Note: the PDK is modified. The flow below ran on IHP SG13G2 with a modified .lib file, in which the cells' delays, pin capacitances and power were randomly rescaled. The results are therefore not those of the original IHP SG13G2. The other PDK files (.lef, .gds, wire RC) are unchanged.

`src/rtl/matmul_sequencer_if.sv`:
```
// Operand and result valid/ready streams between the control logic and
// the matrix-multiply sequencer. The sequencer connects through the slave modport.
interface matmul_sequencer_if #(
  parameter int DW = 8,
  parameter int RW = 17
);
  logic          in_valid;
  logic [DW-1:0] in_data;
  logic          in_ready;
  logic          out_valid;
  logic [RW-1:0] out_data;
  logic          out_ready;

  modport master (
    output in_valid, in_data, out_ready,
    input  in_ready, out_valid, out_data
  );

  modport slave (
    input  in_valid, in_data, out_ready,
    output in_ready, out_valid, out_data
  );
endinterface

```
`src/rtl/matmul_sequencer.sv`:
```
// Sequencer for the 2x2 matrix-multiply core. It streams eight operand bytes
// into the core's element registers, lets the last write settle, then reads
// the four products back through the core's result select and emits them.
module matmul_sequencer #(
  parameter int DW    = 8,
  parameter int RW    = 17,
  parameter int CNT_W = 8
) (
  input  logic             clk,
  input  logic             reset,
  input  logic             start,
  input  logic             abort,
  matmul_sequencer_if.slave strm,
  output logic             busy,
  output logic             done,
  output logic [CNT_W-1:0] op_count,
  output logic [2:0]       mm_sel_in,
  output logic [DW-1:0]    mm_input_val,
  output logic             mm_execute,
  output logic [1:0]       mm_sel_out,
  input  logic [RW-1:0]    mm_result
);

  typedef enum logic [2:0] {
    S_IDLE,
    S_LOAD,
    S_SETTLE,
    S_READ,
    S_OUT
  } state_t;

  state_t           state, state_n;
  logic [2:0]       ld, ld_n;
  logic [1:0]       rd, rd_n;
  logic             out_valid_n;
  logic [RW-1:0]    out_data_n;
  logic             done_n;
  logic [CNT_W-1:0] op_count_n;
  logic [2:0]       sel_in_n;
  logic [DW-1:0]    input_val_n;
  logic             execute_n;
  logic             accept;

  assign strm.in_ready = (state == S_LOAD);
  assign accept        = strm.in_valid && strm.in_ready;
  assign busy          = (state != S_IDLE);
  assign mm_sel_out    = rd;

  // Next-state and next-register values; abort overrides every other event.
  always_comb begin
    // NOTE: every variable gets a default before the case so no path leaves
    // one unassigned, which would otherwise infer a latch.
    state_n     = state;
    ld_n        = ld;
    rd_n        = rd;
    out_valid_n = strm.out_valid;
    out_data_n  = strm.out_data;
    done_n      = 1'b0;
    op_count_n  = op_count;
    sel_in_n    = mm_sel_in;
    input_val_n = mm_input_val;
    execute_n   = 1'b1;  // the core writes whenever execute is low, so hold it high unless loading

    if (abort) begin
      state_n     = S_IDLE;
      ld_n        = 3'd0;
      rd_n        = 2'd0;
      out_valid_n = 1'b0;
    end else begin
      case (state)
        S_IDLE: begin
          if (start) begin
            ld_n    = 3'd0;
            state_n = S_LOAD;
          end
        end
        S_LOAD: begin
          if (accept) begin
            sel_in_n    = ld;
            input_val_n = strm.in_data;
            execute_n   = 1'b0;
            ld_n        = ld + 3'd1;
            if (ld == 3'd7) state_n = S_SETTLE;
          end
        end
        S_SETTLE: begin
          // The core commits B11 on this edge; results are valid afterwards.
          rd_n    = 2'd0;
          state_n = S_READ;
        end
        S_READ: begin
          out_data_n  = mm_result;
          out_valid_n = 1'b1;
          state_n     = S_OUT;
        end
        S_OUT: begin
          if (strm.out_ready) begin
            out_valid_n = 1'b0;
            if (rd == 2'd3) begin
              state_n    = S_IDLE;
              done_n     = 1'b1;
              op_count_n = op_count + 1'b1;
            end else begin
              rd_n    = rd + 2'd1;
              state_n = S_READ;
            end
          end
        end
        default: state_n = S_IDLE;
      endcase
    end
  end

  // State and datapath registers with asynchronous reset to the idle values.
  always_ff @(posedge clk or posedge reset) begin
    if (reset) begin
      state         <= S_IDLE;
      ld            <= 3'd0;
      rd            <= 2'd0;
      strm.out_valid <= 1'b0;
      strm.out_data  <= '0;
      done          <= 1'b0;
      op_count      <= '0;
      mm_sel_in     <= 3'd0;
      mm_input_val  <= '0;
      mm_execute    <= 1'b1;
    end else begin
      // NOTE: non-blocking assignments so every register samples the
      // pre-edge values computed above, independent of statement order.
      state         <= state_n;
      ld            <= ld_n;
      rd            <= rd_n;
      strm.out_valid <= out_valid_n;
      strm.out_data  <= out_data_n;
      done          <= done_n;
      op_count      <= op_count_n;
      mm_sel_in     <= sel_in_n;
      mm_input_val  <= input_val_n;
      mm_execute    <= execute_n;
    end
  end

endmodule
```
`src/flat_wrapper.sv`:
```
// flat-port wrapper written by rule: the top's interface ports become plain ports
module matmul_sequencer_flat 
#(
  parameter int DW    = 8,
  parameter int RW    = 17,
  parameter int CNT_W = 8
)
  (clk, reset, start, abort, busy, done, op_count, mm_sel_in, mm_input_val, mm_execute, mm_sel_out, mm_result, strm_in_valid, strm_in_data, strm_out_ready, strm_in_ready, strm_out_valid, strm_out_data);
  matmul_sequencer_if #(.DW(DW), .RW(RW)) strm_i ();
  input  logic clk;
  input  logic reset;
  input  logic start;
  input  logic abort;
  output logic busy;
  output logic done;
  output logic [CNT_W-1:0] op_count;
  output logic [2:0] mm_sel_in;
  output logic [DW-1:0] mm_input_val;
  output logic mm_execute;
  output logic [1:0] mm_sel_out;
  input  logic [RW-1:0] mm_result;
  input wire logic [$bits(strm_i.in_valid)-1:0] strm_in_valid;
  input wire logic [$bits(strm_i.in_data)-1:0] strm_in_data;
  input wire logic [$bits(strm_i.out_ready)-1:0] strm_out_ready;
  output wire logic [$bits(strm_i.in_ready)-1:0] strm_in_ready;
  output wire logic [$bits(strm_i.out_valid)-1:0] strm_out_valid;
  output wire logic [$bits(strm_i.out_data)-1:0] strm_out_data;
  assign strm_i.in_valid = strm_in_valid;
  assign strm_i.in_data = strm_in_data;
  assign strm_i.out_ready = strm_out_ready;
  assign strm_in_ready = strm_i.in_ready;
  assign strm_out_valid = strm_i.out_valid;
  assign strm_out_data = strm_i.out_data;
  matmul_sequencer #(.DW(DW), .RW(RW), .CNT_W(CNT_W)) u_core (.clk(clk), .reset(reset), .start(start), .abort(abort), .strm(strm_i), .busy(busy), .done(done), .op_count(op_count), .mm_sel_in(mm_sel_in), .mm_input_val(mm_input_val), .mm_execute(mm_execute), .mm_sel_out(mm_sel_out), .mm_result(mm_result));
endmodule
```
`config.mk`:
```
export PLATFORM = ihp-sg13g2
export DESIGN_NAME = matmul_sequencer_flat
export DESIGN_NICKNAME = d
export VERILOG_FILES = /design/src/rtl/matmul_sequencer_if.sv /design/src/rtl/matmul_sequencer.sv /design/src/flat_wrapper.sv
export SDC_FILE = /design/constraint.sdc
export NUM_CORES = 1
export LEC_CHECK = 0
export ABC_AREA = 1
export BUFFER_PORTS_ARGS = -buffer_cell sg13g2_buf_2
export CORE_MARGIN = 30
export CORE_UTILIZATION = 24
export DETAILED_ROUTE_END_ITERATION = 16
export LIB_FILES = /design/modified/sg13g2_stdcell_typ_1p20V_25C.lib
export SETUP_SLACK_MARGIN = 0.15
export SYNTH_ARGS = -nofsm -noshare
export SYNTH_HDL_FRONTEND = slang
export SYNTH_SLANG_ARGS = --single-unit
```
`constraint.sdc`:
```
create_clock -name clk -period 3.4 [get_ports clk]
set_clock_uncertainty 0.2 [all_clocks]
set_input_delay 0.34 -clock clk [delete_from_list [all_inputs] [get_ports clk]]
set_output_delay 0.34 -clock clk [all_outputs]
set_load 0.02 [all_outputs]
```
`ihp-sg13g2_excerpts/config.mk`:
```
# Some lines of ihp-sg13g2/config.mk
# The design's config.mk overrides what is set with ?=.
export DONT_USE_CELLS += \
sg13g2_lgcp_1 \
sg13g2_sighold \
sg13g2_slgcp_1 \
sg13g2_dfrbp_2
export IO_PLACER_V ?= Metal2
export IO_PLACER_H ?= Metal3
export MIN_ROUTING_LAYER    ?= Metal2
export MAX_ROUTING_LAYER    ?= Metal5
```
`ihp-sg13g2_excerpts/tech.lef`:
```
# Some lines of ihp-sg13g2/lef/sg13g2_tech.lef
LAYER Metal2
  TYPE ROUTING ;
  DIRECTION VERTICAL ;
  PITCH 0.48 ;
  WIDTH 0.20 ;
END Metal2
LAYER Metal3
  TYPE ROUTING ;
  DIRECTION HORIZONTAL ;
  PITCH 0.42 ;
  WIDTH 0.20 ;
END Metal3
LAYER Metal4
  TYPE ROUTING ;
  DIRECTION VERTICAL ;
  PITCH 0.48 ;
  WIDTH 0.20 ;
END Metal4
LAYER Metal5
  TYPE ROUTING ;
  DIRECTION HORIZONTAL ;
  PITCH 0.42 ;
  WIDTH 0.20 ;
END Metal5
# Some lines of ihp-sg13g2/lef/sg13g2_stdcell.lef
SITE CoreSite
  CLASS CORE ;
  SIZE 0.48 BY 3.78 ;
END CoreSite
```
`ihp-sg13g2_excerpts/setRC.tcl`:
```
# Some lines of ihp-sg13g2/setRC.tcl
# Resistance in kohm and capacitance in pF, per um of wire. Final timing uses extracted values instead.
set_layer_rc -layer Metal2 -resistance 2.53519E-03 -capacitance 1.69121E-04
set_layer_rc -layer Metal3 -resistance 1.54329E-03 -capacitance 1.82832E-04
set_layer_rc -layer Metal4 -resistance 6.31424E-04 -capacitance 1.66454E-04
set_layer_rc -layer Metal5 -resistance 6.84051E-04 -capacitance 8.57431E-05
set_wire_rc -signal -resistance 2.07259E-03 -capacitance 1.73072E-04
set_wire_rc -clock -resistance 2.48603E-03 -capacitance 1.44812E-04
```
`ihp-sg13g2_excerpts/modified/cells.lib`:
```
/* Modified .lib (not the original IHP SG13G2 values) */
/* An excerpt, not the whole library; the values are the modified ones that the flow read. Cells:
   for some kinds of gate, the type with the most total area after synthesis of the first run. Some
   cells of the worst setup path after synthesis of the first run are included. Some of that path's
   arcs have their delay table, with only the index points near the path's slews and loads. Of an
   arc's conditions, only those that set its delay on the path are kept. Further tables are
   examples, with their first few index points only. Everything else is left out. */
/* /design/modified/sg13g2_stdcell_typ_1p20V_25C.lib (modified) */
library (sg13g2_stdcell_typ_1p20V_25C) {
  delay_model : table_lookup;
  capacitive_load_unit (1,pf);
  leakage_power_unit : "1pW";
  time_unit : "1ns";
  voltage_unit : "1V";
  input_threshold_pct_fall : 50;
  input_threshold_pct_rise : 50;
  nom_voltage : 1.2;
  output_threshold_pct_fall : 50;
  output_threshold_pct_rise : 50;
  slew_lower_threshold_pct_fall : 20;
  slew_lower_threshold_pct_rise : 20;
  slew_upper_threshold_pct_fall : 80;
  slew_upper_threshold_pct_rise : 80;
  power_lut_template (POWER_7x7ds1) {
    variable_1 : input_transition_time;
    variable_2 : total_output_net_capacitance;
  }
  lu_table_template (TIMING_DELAY_7x7ds1) {
    variable_1 : input_net_transition;
    variable_2 : total_output_net_capacitance;
  }
  power_lut_template (passive_POWER_7x1ds1) {
    variable_1 : input_transition_time;
  }
  cell (sg13g2_a21oi_1) {
    area : 9.072;
    cell_leakage_power : 164.847;
    pin (Y) {
      direction : "output";
      function : "!((A1*A2)+B1)";
      timing () {
        related_pin : "A1";
        timing_sense : negative_unate;
        timing_type : combinational;
        cell_rise (TIMING_DELAY_7x7ds1) {
          index_1 ("0.0186, 0.0966, 0.174");
          index_2 ("0.001, 0.0234, 0.039");
          values ( \
            "0.0408119, 0.155472, 0.2338", \
            "0.0632036, 0.183711, 0.262409", \
            "0.0754608, 0.207453, 0.287152" \
          );
        }
      }
    }
    pin (A1) {
      direction : "input";
      capacitance : 0.00400851;
    }
    pin (A2) {
      direction : "input";
      capacitance : 0.00405582;
    }
    pin (B1) {
      direction : "input";
      capacitance : 0.00382813;
    }
  }
  cell (sg13g2_buf_8) {
    area : 23.5872;
    cell_leakage_power : 928.205;
    pin (X) {
      direction : "output";
      function : "A";
      timing () {
        related_pin : "A";
        timing_sense : positive_unate;
        timing_type : combinational;
        cell_rise (TIMING_DELAY_7x7ds1) {
          index_1 ("0.0966, 0.174");
          index_2 ("0.001, 0.1872");
          values ( \
            "0.0936785, 0.167695", \
            "0.118276, 0.194256" \
          );
        }
      }
    }
    pin (A) {
      direction : "input";
      capacitance : 0.00890841;
    }
  }
  cell (sg13g2_dfrbpq_1) {
    area : 48.9888;
    cell_leakage_power : 612.619;
    pin (Q) {
      direction : "output";
      function : "IQ";
      timing () {
        related_pin : "CLK";
        timing_sense : non_unate;
        timing_type : rising_edge;
        cell_fall (TIMING_DELAY_7x7ds1) {
          index_1 ("0.0186, 0.0966, 0.174");
          index_2 ("0.001, 0.0234");
          values ( \
            "0.148114, 0.200753", \
            "0.184218, 0.236979", \
            "0.20849, 0.261223" \
          );
        }
      }
    }
    pin (CLK) {
      direction : "input";
      capacitance : 0.0025758;
      internal_power () {
        rise_power (passive_POWER_7x1ds1) {
          index_1 ("0.0186, 0.0966");
          values ( \
            "0.00994212, 0.00959445" \
          );
        }
      }
    }
    pin (D) {
      direction : "input";
      capacitance : 0.00132025;
    }
    pin (RESET_B) {
      direction : "input";
      capacitance : 0.00473059;
    }
    ff (IQ,IQN) {
      clear : "RESET_B'";
      clocked_on : "CLK";
      next_state : "D";
    }
  }
  cell (sg13g2_inv_1) {
    area : 5.4432;
    cell_leakage_power : 58.593;
    pin (Y) {
      direction : "output";
      function : "!(A)";
    }
    pin (A) {
      direction : "input";
      capacitance : 0.0030395;
    }
  }
  cell (sg13g2_inv_2) {
    area : 7.2576;
    pin (Y) {
      direction : "output";
      function : "!(A)";
      timing () {
        related_pin : "A";
        timing_sense : negative_unate;
        timing_type : combinational;
        cell_fall (TIMING_DELAY_7x7ds1) {
          index_1 ("0.0186, 0.0966");
          index_2 ("0.001, 0.0468");
          values ( \
            "0.0237048, 0.0981837", \
            "0.0468788, 0.160631" \
          );
        }
      }
    }
    pin (A) {
      direction : "input";
      capacitance : 0.00601537;
    }
  }
  cell (sg13g2_mux2_1) {
    area : 18.144;
    cell_leakage_power : 367.045;
    pin (X) {
      direction : "output";
      function : "(!S*A0)+(S*A1)";
      timing () {
        related_pin : "S";
        timing_sense : negative_unate;
        timing_type : combinational;
        when : "(A0 * !A1)";
        cell_fall (TIMING_DELAY_7x7ds1) {
          index_1 ("0.0186, 0.0966");
          index_2 ("0.001, 0.0234, 0.039");
          values ( \
            "0.130291, 0.192403, 0.226362", \
            "0.161672, 0.223717, 0.257791" \
          );
        }
      }
      internal_power () {
        related_pin : "S";
        rise_power (POWER_7x7ds1) {
          index_1 ("0.0186, 0.0966, 0.174");
          index_2 ("0.001, 0.0234, 0.039");
          values ( \
            "0.0112552, 0.0117271, 0.0117612", \
            "0.0111419, 0.0115899, 0.0116624", \
            "0.0111032, 0.0114635, 0.0115398" \
          );
        }
      }
    }
    pin (A0) {
      direction : "input";
      capacitance : 0.00330885;
    }
    pin (A1) {
      direction : "input";
      capacitance : 0.00343269;
    }
    pin (S) {
      direction : "input";
      capacitance : 0.00600987;
    }
  }
  cell (sg13g2_nand2_1) {
    area : 7.2576;
    cell_leakage_power : 62.5591;
    pin (Y) {
      direction : "output";
      function : "!(A*B)";
    }
    pin (A) {
      direction : "input";
      capacitance : 0.00271277;
    }
    pin (B) {
      direction : "input";
      capacitance : 0.00279943;
    }
  }
  cell (sg13g2_nand2_2) {
    area : 10.8864;
    pin (Y) {
      direction : "output";
      function : "!(A*B)";
      timing () {
        related_pin : "A";
        timing_sense : negative_unate;
        timing_type : combinational;
        cell_fall (TIMING_DELAY_7x7ds1) {
          index_1 ("0.0966, 0.174");
          index_2 ("0.001, 0.0468");
          values ( \
            "0.0642367, 0.224248", \
            "0.0798064, 0.271713" \
          );
        }
      }
    }
    pin (A) {
      direction : "input";
      capacitance : 0.00525612;
    }
    pin (B) {
      direction : "input";
      capacitance : 0.00537034;
    }
  }
  cell (sg13g2_nor2_1) {
    area : 7.2576;
    cell_leakage_power : 67.168;
    pin (Y) {
      direction : "output";
      function : "!(A+B)";
      internal_power () {
        related_pin : "B";
        rise_power (POWER_7x7ds1) {
          index_1 ("0.0186, 0.0966");
          index_2 ("0.001, 0.0234");
          values ( \
            "0.00242614, 0.00287993", \
            "0.00233554, 0.00260482" \
          );
        }
      }
    }
    pin (A) {
      direction : "input";
      capacitance : 0.00352719;
    }
    pin (B) {
      direction : "input";
      capacitance : 0.00338611;
    }
  }
  cell (sg13g2_nor2_2) {
    area : 10.8864;
    pin (Y) {
      direction : "output";
      function : "!(A+B)";
      timing () {
        related_pin : "A";
        timing_sense : negative_unate;
        timing_type : combinational;
        cell_rise (TIMING_DELAY_7x7ds1) {
          index_1 ("0.0186, 0.0966");
          index_2 ("0.001, 0.0234");
          values ( \
            "0.036637, 0.0987688", \
            "0.0583371, 0.127315" \
          );
        }
      }
    }
    pin (A) {
      direction : "input";
      capacitance : 0.00673185;
    }
    pin (B) {
      direction : "input";
      capacitance : 0.00650101;
    }
  }
  cell (sg13g2_o21ai_1) {
    area : 9.072;
    cell_leakage_power : 184.894;
    pin (Y) {
      direction : "output";
      function : "!((A1+A2)*B1)";
      timing () {
        related_pin : "A1";
        timing_sense : negative_unate;
        timing_type : combinational;
        cell_rise (TIMING_DELAY_7x7ds1) {
          index_1 ("0.0186, 0.0966");
          index_2 ("0.001, 0.0234, 0.039");
          values ( \
            "0.0681783, 0.2281, 0.337604", \
            "0.0972553, 0.261153, 0.370945" \
          );
        }
      }
    }
    pin (A1) {
      direction : "input";
      capacitance : 0.00300068;
    }
    pin (A2) {
      direction : "input";
      capacitance : 0.00297313;
    }
    pin (B1) {
      direction : "input";
      capacitance : 0.00285657;
    }
  }
  cell (sg13g2_xnor2_1) {
    area : 14.5152;
    cell_leakage_power : 161.657;
    pin (Y) {
      direction : "output";
      function : "!(A^B)";
      timing () {
        related_pin : "A";
        timing_sense : non_unate;
        timing_type : combinational;
        cell_rise (TIMING_DELAY_7x7ds1) {
          index_1 ("0.0186, 0.0966, 0.174");
          index_2 ("0.001, 0.0234");
          values ( \
            "0.083226, 0.285215", \
            "0.125365, 0.334432", \
            "0.151542, 0.376942" \
          );
        }
      }
    }
    pin (A) {
      direction : "input";
      capacitance : 0.00607153;
    }
    pin (B) {
      direction : "input";
      capacitance : 0.00549537;
    }
  }
}
```
The following results are with the modified .lib, not the original.
# Cells and area after synthesis of the first run, for the excerpt's cell types
# synth_cell_usage
cell	n	area_um2
dfrbpq_1	47	2302.5
mux2_1	26	471.7
nor2_1	20	145.2
a21oi_1	12	108.9
nand2_1	13	94.3
inv_1	17	92.5
nor2_2	5	54.4
buf_8	2	47.2
o21ai_1	5	45.4
nand2_2	3	32.7
inv_2	3	21.8
xnor2_1	1	14.5
types not in the excerpt (10)	24	252.2
total	178	3683.2

# Worst setup path after synthesis of the first run, arc by arc
# Ideal clock, no wire load.
# synth_launch
kind	register to register
launch_clock_arrival_ns	0.0000
# synth_arcs
cell	pins	edge_in_out	input_transition_ns	fanout	output_load_pF	cell_delay_ns	t_out_ns
dfrbpq_1	CLK->Q	rise->fall	0.0000	4	0.0198	0.1836	0.1836
nor2_2	A->Y	fall->rise	0.0656	3	0.0130	0.0852	0.2688
inv_2	A->Y	rise->fall	0.0709	1	0.0063	0.0510	0.3197
nor2_2	B->Y	fall->rise	0.0342	2	0.0253	0.1040	0.4237
nand2_2	A->Y	rise->fall	0.1135	3	0.0126	0.1100	0.5337
nor2_2	B->Y	fall->rise	0.0853	5	0.0270	0.1293	0.6630
buf_8	A->X	rise->rise	0.1236	10	0.0514	0.1225	0.7855
mux2_1	S->X	rise->fall	0.0429	1	0.0013	0.1410	0.9265
# synth_path_end
t_arrival_ns	0.9265
required_time_ns	3.0836
slack_ns	2.1571

The following results are with the modified .lib, not the original.
==> results.md, run 1 <==
* Final cell count without fillers at 266
* Dominant cell type by area after synthesis: dfrbpq_1
* Hold Vio Cnt, Final at 0
* Hold endpoint: u_core.mm_input_val[5]
* CP Launch Type: flop
* DRC Markers at 0
* Worst min-delay path category: primary input to flop
* Drt wl/cell at 30.45 um
* Post-CTS setup repair buffer count at 0
* Worst setup EP type: flop
* Filler instances at 998
* Status: complete, no violations
* Drt via density at 5.444
* Mux share of post-synthesis cell area at 0.1281
* Router iterations before antenna repair at 3
* Die Span Y at 183.9 um
* Fin area at 0.004474 mm^2
* Max_slew headroom at 0.7957
* CTS tree: done
* R2R Setup Slk at 1780 ps
* Fin nets at 298
* # rows at 32
* Syn nets at 209
* WL Metal2 at 3.671 mm
* Unique masters post-synth at 22
* DIE AREA at 0.03381 mm^2
* GRT Total Usage at 0.03317
* Critical Path Start: u_core.state[2]
* Hold depth at 2
* CTS Buffer Depth at 2
* Worst Max-Slew Pin Slew at 512.3 ps
* Count leader, synth: dfrbpq_1
* Unrepaired setup endpoints after global routing: false
* Synthesized area per cell at 20.69 um^2
* Critical Path Fanout Max at 7
* Final WS setup at 1784 ps
* DP Wirelength at 6.733 mm
* Antenna diodes at 0
* Sinks on Clock Net at 47
* Synth top area share at 0.6251
* Peak supply drop at 2.811 mV
* Reg clk slew, reported paths at 50 ps
* Share of layout cells above drive strength 1 at 0.3684
* Die Width at 183.9 um
* Fmax at 0.6187 GHz
* Vias in the first global route at 1681
* Via count at 1448
* Core area at 0.01492 mm^2
* Post_cts resized at 0
* Hold-fix buffers, CTS at 0
* Starting Density at 0.2468
* Routed wl Metal3 at 4.420 mm
* Syn-to-layout area delta at 21.48%
* Pins over their fanout limit at 0
* Setup_tns at 0 ps
* R2R depth at 5
* Combinational family with the most area after synthesis: simple AND/OR/NAND/NOR gates
* Final setup fails at 0
* Simple-gate area share of the yosys netlist at 0.1463
* Yosys warning count at 1
* Placed insts at 256
* Uppermost routed layer: Metal4
* PD cells at 368.4 mW/mm^2
* Final WL at 8.099 mm
* # Taps at 0
* Yosys reg bits at 47
* Metal4 WL at 7 um
* Initial antenna violation count at 0
* GP Congestion at 0.5579
* Synth top area cells: dfrbpq_1, mux2_1, nor2_1, a21oi_1, nand2_1
* Final period utilization at 0.4754
* Synthesized area at 0.003683 mm^2
* Synth cell count leaders: dfrbpq_1, mux2_1, nor2_1
* First-pass GRT wire length at 11.89 mm
* Routed Antenna Nets at 0
* CTS Buf Count at 9
* Largest net degree at the start of global routing at 9
* Root Driver: buf_4
* H-tree levels at 3
* Critical R2R Launch: u_core.state[2]
* R2R Path End: u_core.op_count[0]
* Post-synthesis cell count at 178
* Clock latency on the worst-skew pair at 230 ps
* Post-placement cell area at 0.004335 mm^2
* Hold Crit Start: strm_in_data[5]
* Max cap viols at 0
* Leak at 576.5 nW
* IO Pins at 74
* Worst slack, placed at 1769 ps
* CP required at 3300 ps
* Max Transition Viols Final at 0
* CP arrival at 1520 ps
* Commonest register cell after synthesis: dfrbpq_1
* First DRT Iteration DRCs at 17
* Compound-Gate Fraction of Synth Area at 0.04482
* XOR/XNOR Fraction of Synth Area at 0.003941
* Critical setup path kind: flop to flop
* Register area share after synthesis at 0.6251
* Finished Core Util at 0.2999
* PortBufs at 73
* Post-layout min period at 1616 ps
* Congestion Overflow GR at 0
cell usage in the layout, fill, tap and decap left out:
master / count
nor4_1: 1
a21oi_1: 12
inv_2: 3
nand2b_1: 3
buf_1: 9
xnor2_1: 1
buf_4: 9
a22oi_1: 1
nor2_1: 20
buf_2: 74
nand4_1: 1
nand3_1: 2
dfrbpq_1: 47
nand2_1: 13
inv_1: 17
nor2b_1: 4
nor2_2: 5
nor3_2: 1
nor3_1: 6
nand2_2: 3
nor2b_2: 3
o21ai_1: 5
mux2_1: 26
metrics by stage:
stage | hold slack (ps) | total power [W]
floorplan | 90.63 | 0.001261
global placement | 82.01 | 0.001455
detailed placement | 85.22 | 0.001461
CTS | 77.16 | 0.001679
global route | 56.05 | 0.001741
finish | 90.78 | 0.001648
layer usage:
layer   GRT usage  up-vias
Metal5          0        -
Metal3    0.06619        2
Metal1          -      800
Metal4          0        0
Metal2    0.06578      646
layout make-up:
| type | instances | area (um^2) | area share |
|---|---|---|---|
| inverter | 20 | 114.3 | 0.02555 |
| multi-input combinational | 107 | 1190 | 0.2660 |
| clock buffer | 10 | 139.7 | 0.03122 |
| sequential | 47 | 2302 | 0.5146 |
| timing repair buffer | 82 | 727.6 | 0.1626 |
how the worst max path moves through the flow:
stage	end	slack, ps	cells past startpoint
2_1_floorplan	u_core.done	1610	1
3_3_place_gp	u_core.strm.out_data[16]	1810	5
3_5_place_dp	u_core.strm.out_data[16]	1770	5
4_1_cts	u_core.op_count[0]	1780	5
5_1_grt	u_core.op_count[0]	1670	5
6_report	u_core.op_count[0]	1780	5
sequential cells by signal, summed over array words and instances (netlist names):
name,cells
u_core.state,3
u_core.mm_sel_in,3
u_core.op_count,8
u_core.mm_input_val,8
u_core.strm.out_valid,1
u_core.ld,3
u_core.strm.out_data,17
u_core.mm_sel_out,2
u_core.done,1
u_core.mm_execute,1
worst max-delay path, cell delays in order (launching register included):
cell      delay [ps]
dfrbpq_1         230
inv_2             60
nor3_2           100
nor2b_2          160
nand3_1          450
xnor2_1          280
logic make-up after synthesis:
logic type / count (synthesis)
buffers and inverters: 24
multiplexers: 26
AO/OA/AOI/OAI: 18
XOR/XNOR: 1
flip-flops: 47
AND/OR/NAND/NOR: 62
where the power goes:
part | internal (W) | total (W) | switching, W
registers | 0.000897 | 0.000965 | 0.0000676
logic | 0.000223 | 0.000469 | 0.000246
clock network | 0.0000977 | 0.000215 | 0.000116
Power figures use the tool's default switching activity.
==> inputs of run 2 (changes only) <==
==> constraint.sdc (replaced) <==
create_clock -name clk -period 1.7 [get_ports clk]
set_clock_uncertainty 0.2 [all_clocks]
set_input_delay 0.17 -clock clk [delete_from_list [all_inputs] [get_ports clk]]
set_output_delay 0.17 -clock clk [all_outputs]
set_load 0.02 [all_outputs]
The following results are with the modified .lib, not the original.
==> run 2 against run 1 <==
  * First-iteration DRC count grew to 2.9 times the previous value
  * Critical endpoint is now u_core.mm_input_val[4]
  * Power increased by 100%
  * Setup slack got worse by 1500 ps
  * Wire length rose by 7.7%
  * Critical path depth is 2 higher
  * Cell count increased by 12%
==> results.md, run 2 (synthesized netlist as in run 1, its figures left out) <==
* Status: complete, no violations
* Fin nets at 330 (+11%)
* Post-layout min period at 1397 ps (-219.3 ps)
* H-tree levels at 3 (unchanged)
* CP Launch Type: flop
* # Taps at 0 (unchanged)
* Root Driver: buf_4
* Core area at 0.01492 mm^2 (unchanged)
* Final WL at 8.721 mm (+7.7%)
* Hold endpoint: u_core.done
* Via count at 1623 (+12%)
* CP arrival at 1320 ps (-200 ps)
* Starting Density at 0.2468 (unchanged)
* PortBufs at 73 (unchanged)
* R2R Path End: u_core.mm_input_val[4]
* Pins over their fanout limit at 0 (unchanged)
* Drt wl/cell at 29.27 um (-3.9%)
* Peak supply drop at 8.697 mV (+210%)
* Commonest non-fill, non-tap cell in the layout: buf_2
* Congestion Overflow GR at 0 (unchanged)
* Routed Antenna Nets at 0 (unchanged)
* Finished Core Util at 0.3337 (+0.03380)
* Unrepaired setup endpoints after global routing: false
* Fmax at 0.7158 GHz (+16%)
* Critical Path Fanout Max at 8 (+1)
* DIE AREA at 0.03381 mm^2 (unchanged)
* Metal4 WL at 50 um (+610%)
* PD cells at 677.8 mW/mm^2 (+84%)
* Clock latency on the worst-skew pair at 230 ps (about the same)
* CTS Buffer Depth at 2 (unchanged)
* Critical setup path kind: flop to flop
* Vias in the first global route at 1809 (+7.6%)
* CP required at 1620 ps (-1680 ps)
* Critical R2R Launch: u_core.state[2]
* # rows at 32 (unchanged)
* Reg clk slew, reported paths at 50 ps (about the same)
* Int Pwr at 0.002474 W (+100%)
* CTS tree: done
* Die Width at 183.9 um (unchanged)
* CTS Buf Count at 9 (unchanged)
* First DRT Iteration DRCs at 49 (+32)
* GRT Total Usage at 0.03600 (+0.002839)
* DRC Markers at 0 (unchanged)
* Max cap viols at 0 (unchanged)
* Number of flip-flops in the largest register at 17 (unchanged)
* R2R Setup Slk at 300 ps (-1480 ps)
* Max_slew headroom at 0.9146 (+0.1189)
* Clock power share at 0.131 (about the same)
* Hold depth at 4 (+2)
* DP Wirelength at 6.796 mm (+0.93%)
* Most frequent cells in the layout: buf_2, dfrbpq_1, dlygate4sd3_1, mux2_1, nor2_1
* Largest net degree at the start of global routing at 9 (unchanged)
* Routed wl Metal3 at 4.497 mm (+1.7%)
* Antenna diodes at 0 (unchanged)
* Syn-to-layout area delta at 35.17%
* First-pass GRT wire length at 12.85 mm (+8.1%)
* Gate power share at 0.296 (+0.011)
* Final setup fails at 0 (unchanged)
* Worst setup EP type: flop
* Hold Crit Start: abort
* Worst min-delay path category: primary input to flop
* GP Congestion at 0.5588 (+0.16%)
* Drt via density at 5.446 (about the same)
* Leak at 566.5 nW (-1.7%)
* IO Pins at 74 (unchanged)
* Biggest regs: u_core.strm.out_data x17, u_core.mm_input_val x8, u_core.op_count x8
* Net Sw Power at 0.0009002 W (+110%)
* Hold Vio Cnt, Final at 0 (unchanged)
* Router iterations before antenna repair at 4 (+1)
* Reg power frac at 0.573 (-0.012)
* WL Metal2 at 4.173 mm (+14%)
* Die Span Y at 183.9 um (unchanged)
* Sinks on Clock Net at 47 (unchanged)
* Final period utilization at 0.8218 (+0.3464)
* Worst Max-Slew Pin Slew at 214.2 ps (-298.1 ps)
* Sw Share at 0.2668 (+0.005862)
* Initial antenna violation count at 0 (unchanged)
* Biggest register: u_core.strm.out_data
* Share of layout cells above drive strength 1 at 0.3423 (-0.02614)
* Max Transition Viols Final at 0 (unchanged)
* Setup_tns at 0 ps (unchanged)
* R2R depth at 7 (+2)
## run 2: cell count changes in the layout (fill, tap and decap cells not counted), sizes merged
cell	delta
dlygate4sd3	+29
buf	+3
## run 2: per-stage QoR
step	hold WS [ps]	total power (W)	instance area, um^2	std cells	setup WS, ps
2_1_floorplan	83.53	0.002519	3685	178	457.1
3_3_place_gp	74.02	0.002900	4362	259	284.2
3_5_place_dp	80.83	0.002925	4362	259	225.4
4_1_cts	23.83	0.003410	4975	298	220.3
5_1_grt	36.01	0.003555	4979	298	223.3
6_report	36.25	0.003375	4979	298	303.0
## run 2: how the worst max path moves through the flow
stage / start / to / slack (ps) / cells after the start
4_1_cts: u_core.state[1] / u_core.strm.out_data[12] / 220 / 5
2_1_floorplan: u_core.state[2] / u_core.mm_input_val[0] / 460 / 7
5_1_grt: u_core.state[2] / u_core.op_count[5] / 220 / 8
6_report: u_core.state[2] / u_core.mm_input_val[4] / 300 / 7
3_5_place_dp: u_core.state[1] / u_core.strm.out_data[9] / 230 / 5
3_3_place_gp: u_core.state[0] / u_core.strm.out_data[10] / 280 / 5
## run 2: critical path: stages, from the launching register on
cell and delay (ps):
dfrbpq_1 220, nor2_2 100, inv_2 60, nor2_2 70, nand2_2 100, nor2_2 170, buf_2 200, mux2_1 170
## run 2: layout make-up
cell class | instances | area, um^2
sequential | 47 | 2302
inverter | 20 | 116.1
timing repair buffer | 114 | 1227
clock buffer | 10 | 139.7
fill | 953 | 9943
multi-input combinational | 107 | 1194
## run 2: power by group through the flow
stage	Sequential [W]	Clock, W	Combinational (W)
after floorplan	0.00210	0	0.000418
after global placement	0.00195	0	0.000954
after detailed placement	0.00195	0	0.000977
after CTS	0.00194	0.000458	0.00102
after global routing	0.00196	0.000504	0.00109
final	0.00193	0.000441	0.00100
## run 2: what timing repair did
action | in CTS | in global routing
setup buffers | 0 | 0
endpoints found under the setup margin | 0 | 3
gates resized for setup | 0 | 1
hold endpoints to repair | 28 | 0
hold buffers | 29 | 0
## run 2: per-layer routing
metal / global-route usage / part of all wire / vias to the layer above
Metal1: - / - / 867
Metal5: 0 / 0 / -
Metal3: 0.06712 / 0.52 / 9
Metal2: 0.07723 / 0.48 / 747
Metal4: 0.0002631 / 0.0057 / 0
==> inputs of run 3 (changes only) <==
==> constraint.sdc (replaced) <==
create_clock -name clk -period 1.4 [get_ports clk]
set_clock_uncertainty 0.2 [all_clocks]
set_input_delay 0.14 -clock clk [delete_from_list [all_inputs] [get_ports clk]]
set_output_delay 0.14 -clock clk [all_outputs]
set_load 0.02 [all_outputs]
The following results are with the modified .lib, not the original.
==> run 3 against run 2 <==
  * Sequential power is 22% higher
  * Sequential cell count did not move
  * Maximum frequency increased by 13%
  * Critical path type unchanged
  * Critical path depth is 1 higher
  * Cell count is 5.4% higher
  * Critical endpoint is now u_core.op_count[5]
==> results.md, run 3 (synthesized netlist as in run 1, its figures left out) <==
* DRC Markers at 0 (unchanged)
* Final WL at 8.720 mm (about the same)
* Router iterations before antenna repair at 4 (unchanged)
* DP Wirelength at 6.542 mm (-3.7%)
* Drt wl/cell at 27.77 um (-5.1%)
* Leak at 556.4 nW (-1.8%)
* CTS tree: done
* IO Pins at 74 (unchanged)
* DIE AREA at 0.03381 mm^2 (unchanged)
* Die Span Y at 183.9 um (unchanged)
* Syn-to-layout area delta at 41.18%
* Root Driver: buf_4
* Most frequent cells in the layout: buf_2, dfrbpq_1, dlygate4sd3_1, mux2_1, buf_1
* Biggest regs: u_core.strm.out_data x17, u_core.mm_input_val x8, u_core.op_count x8
* Initial antenna violation count at 0 (unchanged)
* Post-layout min period at 1238 ps (-158.7 ps)
* Setup_tns at 0 ps (unchanged)
* Via count at 1627 (+0.25%)
* Placed insts at 262 (+1.2%)
* CTS Buf Count at 9 (unchanged)
* Worst path top cell family by delay: simple AND/OR/NAND/NOR gates
* PortBufs at 73 (unchanged)
* Worst Max-Slew Pin Slew at 216.8 ps (+2.605 ps)
* Share of layout cells above drive strength 1 at 0.3949 (+0.05262)
* Fin Hold WS at 23.78 ps (-12.47 ps)
* Largest net degree at the start of global routing at 9 (unchanged)
* WL Metal2 at 4.452 mm (+6.7%)
* Final WS setup at 161.7 ps (-141.3 ps)
* Commonest non-fill, non-tap cell in the layout: buf_2
* Critical Path Fanout Max at 7 (-1)
* Routed Antenna Nets at 0 (unchanged)
* Number of flip-flops in the largest register at 17 (unchanged)
* Pins over their fanout limit at 0 (unchanged)
* Biggest register: u_core.strm.out_data
* Max_slew headroom at 0.9135 (-0.001038)
* CP required at 1330 ps (-290 ps)
* Buf/Inv on CP at 3 (+1)
* Net Sw Power at 0.001097 W (+22%)
* Worst path max stage delay at 210 ps (about the same)
* First-pass GRT wire length at 12.90 mm (+0.39%)
* GP Congestion at 0.5570 (-0.32%)
* Sinks on Clock Net at 47 (unchanged)
* Reg power frac at 0.566 (-0.007)
* Clock latency on the worst-skew pair at 230 ps (about the same)
* H-tree levels at 3 (unchanged)
* PD cells at 797.5 mW/mm^2 (+18%)
* Int Pwr at 0.003050 W (+23%)
* Fin nets at 346 (+4.8%)
* Worst min-delay path category: primary input to async pin
* Metal4 WL at 5 um (-90%)
* Antenna diodes at 0 (unchanged)
* Max Transition Viols Final at 0 (unchanged)
* Drt via density at 5.182 (-4.9%)
* Starting Density at 0.2468 (unchanged)
* Core area at 0.01492 mm^2 (unchanged)
* Worst slack, placed at -22.82 ps (-248.3 ps)
* # Taps at 0 (unchanged)
* First DRT Iteration DRCs at 49 (unchanged)
* CP Launch Type: flop
* Finished Core Util at 0.3485 (+0.01483)
* Slowest stage cell, crit path: dfrbpq_2
* Max cap viols at 0 (unchanged)
* CP Cell Sequence: inv_2 > nor3_2 > nor2b_2 > nand3_1 > buf_4 > nor2_2 > buf_1 > nor2_1
* Clock power share at 0.125 (-0.006)
* Vias in the first global route at 1809 (unchanged)
* Final period utilization at 0.8845 (+0.06273)
* # rows at 32 (unchanged)
* Congestion Overflow GR at 0 (unchanged)
* Critical setup path kind: flop to flop
* GRT Total Usage at 0.03543 (-0.0005793)
* Fmax at 0.8076 GHz (+13%)
* Peak supply drop at 16.04 mV (+84%)
* Final cell count without fillers at 314 (+5.4%)
* Reg clk slew, reported paths at 50 ps (about the same)
* Gate power share at 0.309 (+0.013)
* Final setup fails at 0 (unchanged)
* Hold Vio Cnt, Final at 0 (unchanged)
* Die Width at 183.9 um (unchanged)
* Unrepaired setup endpoints after global routing: true
* Routed wl Metal3 at 4.262 mm (-5.2%)
* Status: complete, no violations
* Worst setup EP type: flop
* Sw Share at 0.2644 (-0.002333)
* CP arrival at 1170 ps (-150 ps)
* CTS Buffer Depth at 2 (unchanged)
[run 3: per-stage QoR]
stage,power [W],cell area [um^2]
finish,0.004147,5200
global route,0.004362,5200
CTS,0.004140,5073
detailed placement,0.003546,4411
global placement,0.003533,4411
floorplan,0.003059,3685
[run 3: worst paths after layout]
kind / from / endpoint / slack, ps / cells past startpoint
max: u_core.state[2] / u_core.op_count[5] / 160 / 8
min: reset / u_core.mm_input_val[0] / 20 / 2
max reg2reg: u_core.state[2] / u_core.op_count[5] / 160 / 8
min reg2reg: u_core.op_count[3] / u_core.op_count[3] / 90 / 2
max in group asynchronous: reset / u_core.mm_sel_in[1] / 640 / 4
min in group clk: abort / u_core.ld[0] / 70 / 5
[run 3: metal layers]
metal	up-vias	share of wire	global-route usage
Metal1	896	-	-
Metal3	2	0.49	0.06394
Metal5	-	0	0
Metal2	729	0.51	0.07894
Metal4	0	0.00057	0
[run 3: layout make-up]
class                           count  area [um^2]
Fill cell                         968         9722
Sequential cell                    47         2308
Clock buffer                       10        139.7
Inverter                           20        121.6
Timing Repair Buffer              130         1399
Multi-Input combinational cell    107         1232
[run 3: repair_timing]
action,in CTS,in global routing
endpoints found under the hold margin,28,0
pin swaps,2,7
endpoints found under the setup margin,31,40
cloned,0,0
setup buffers,3,11
gates resized for setup,8,13
hold buffers,28,0
[run 3: power by group through the flow]
stage	Combinational (W)	Clock [W]	Sequential [W]
after floorplan	0.000508	0	0.00255
after global placement	0.00118	0	0.00236
after detailed placement	0.00118	0	0.00236
after CTS	0.00125	0.000543	0.00235
after global routing	0.00139	0.000589	0.00239
final	0.00128	0.000518	0.00235
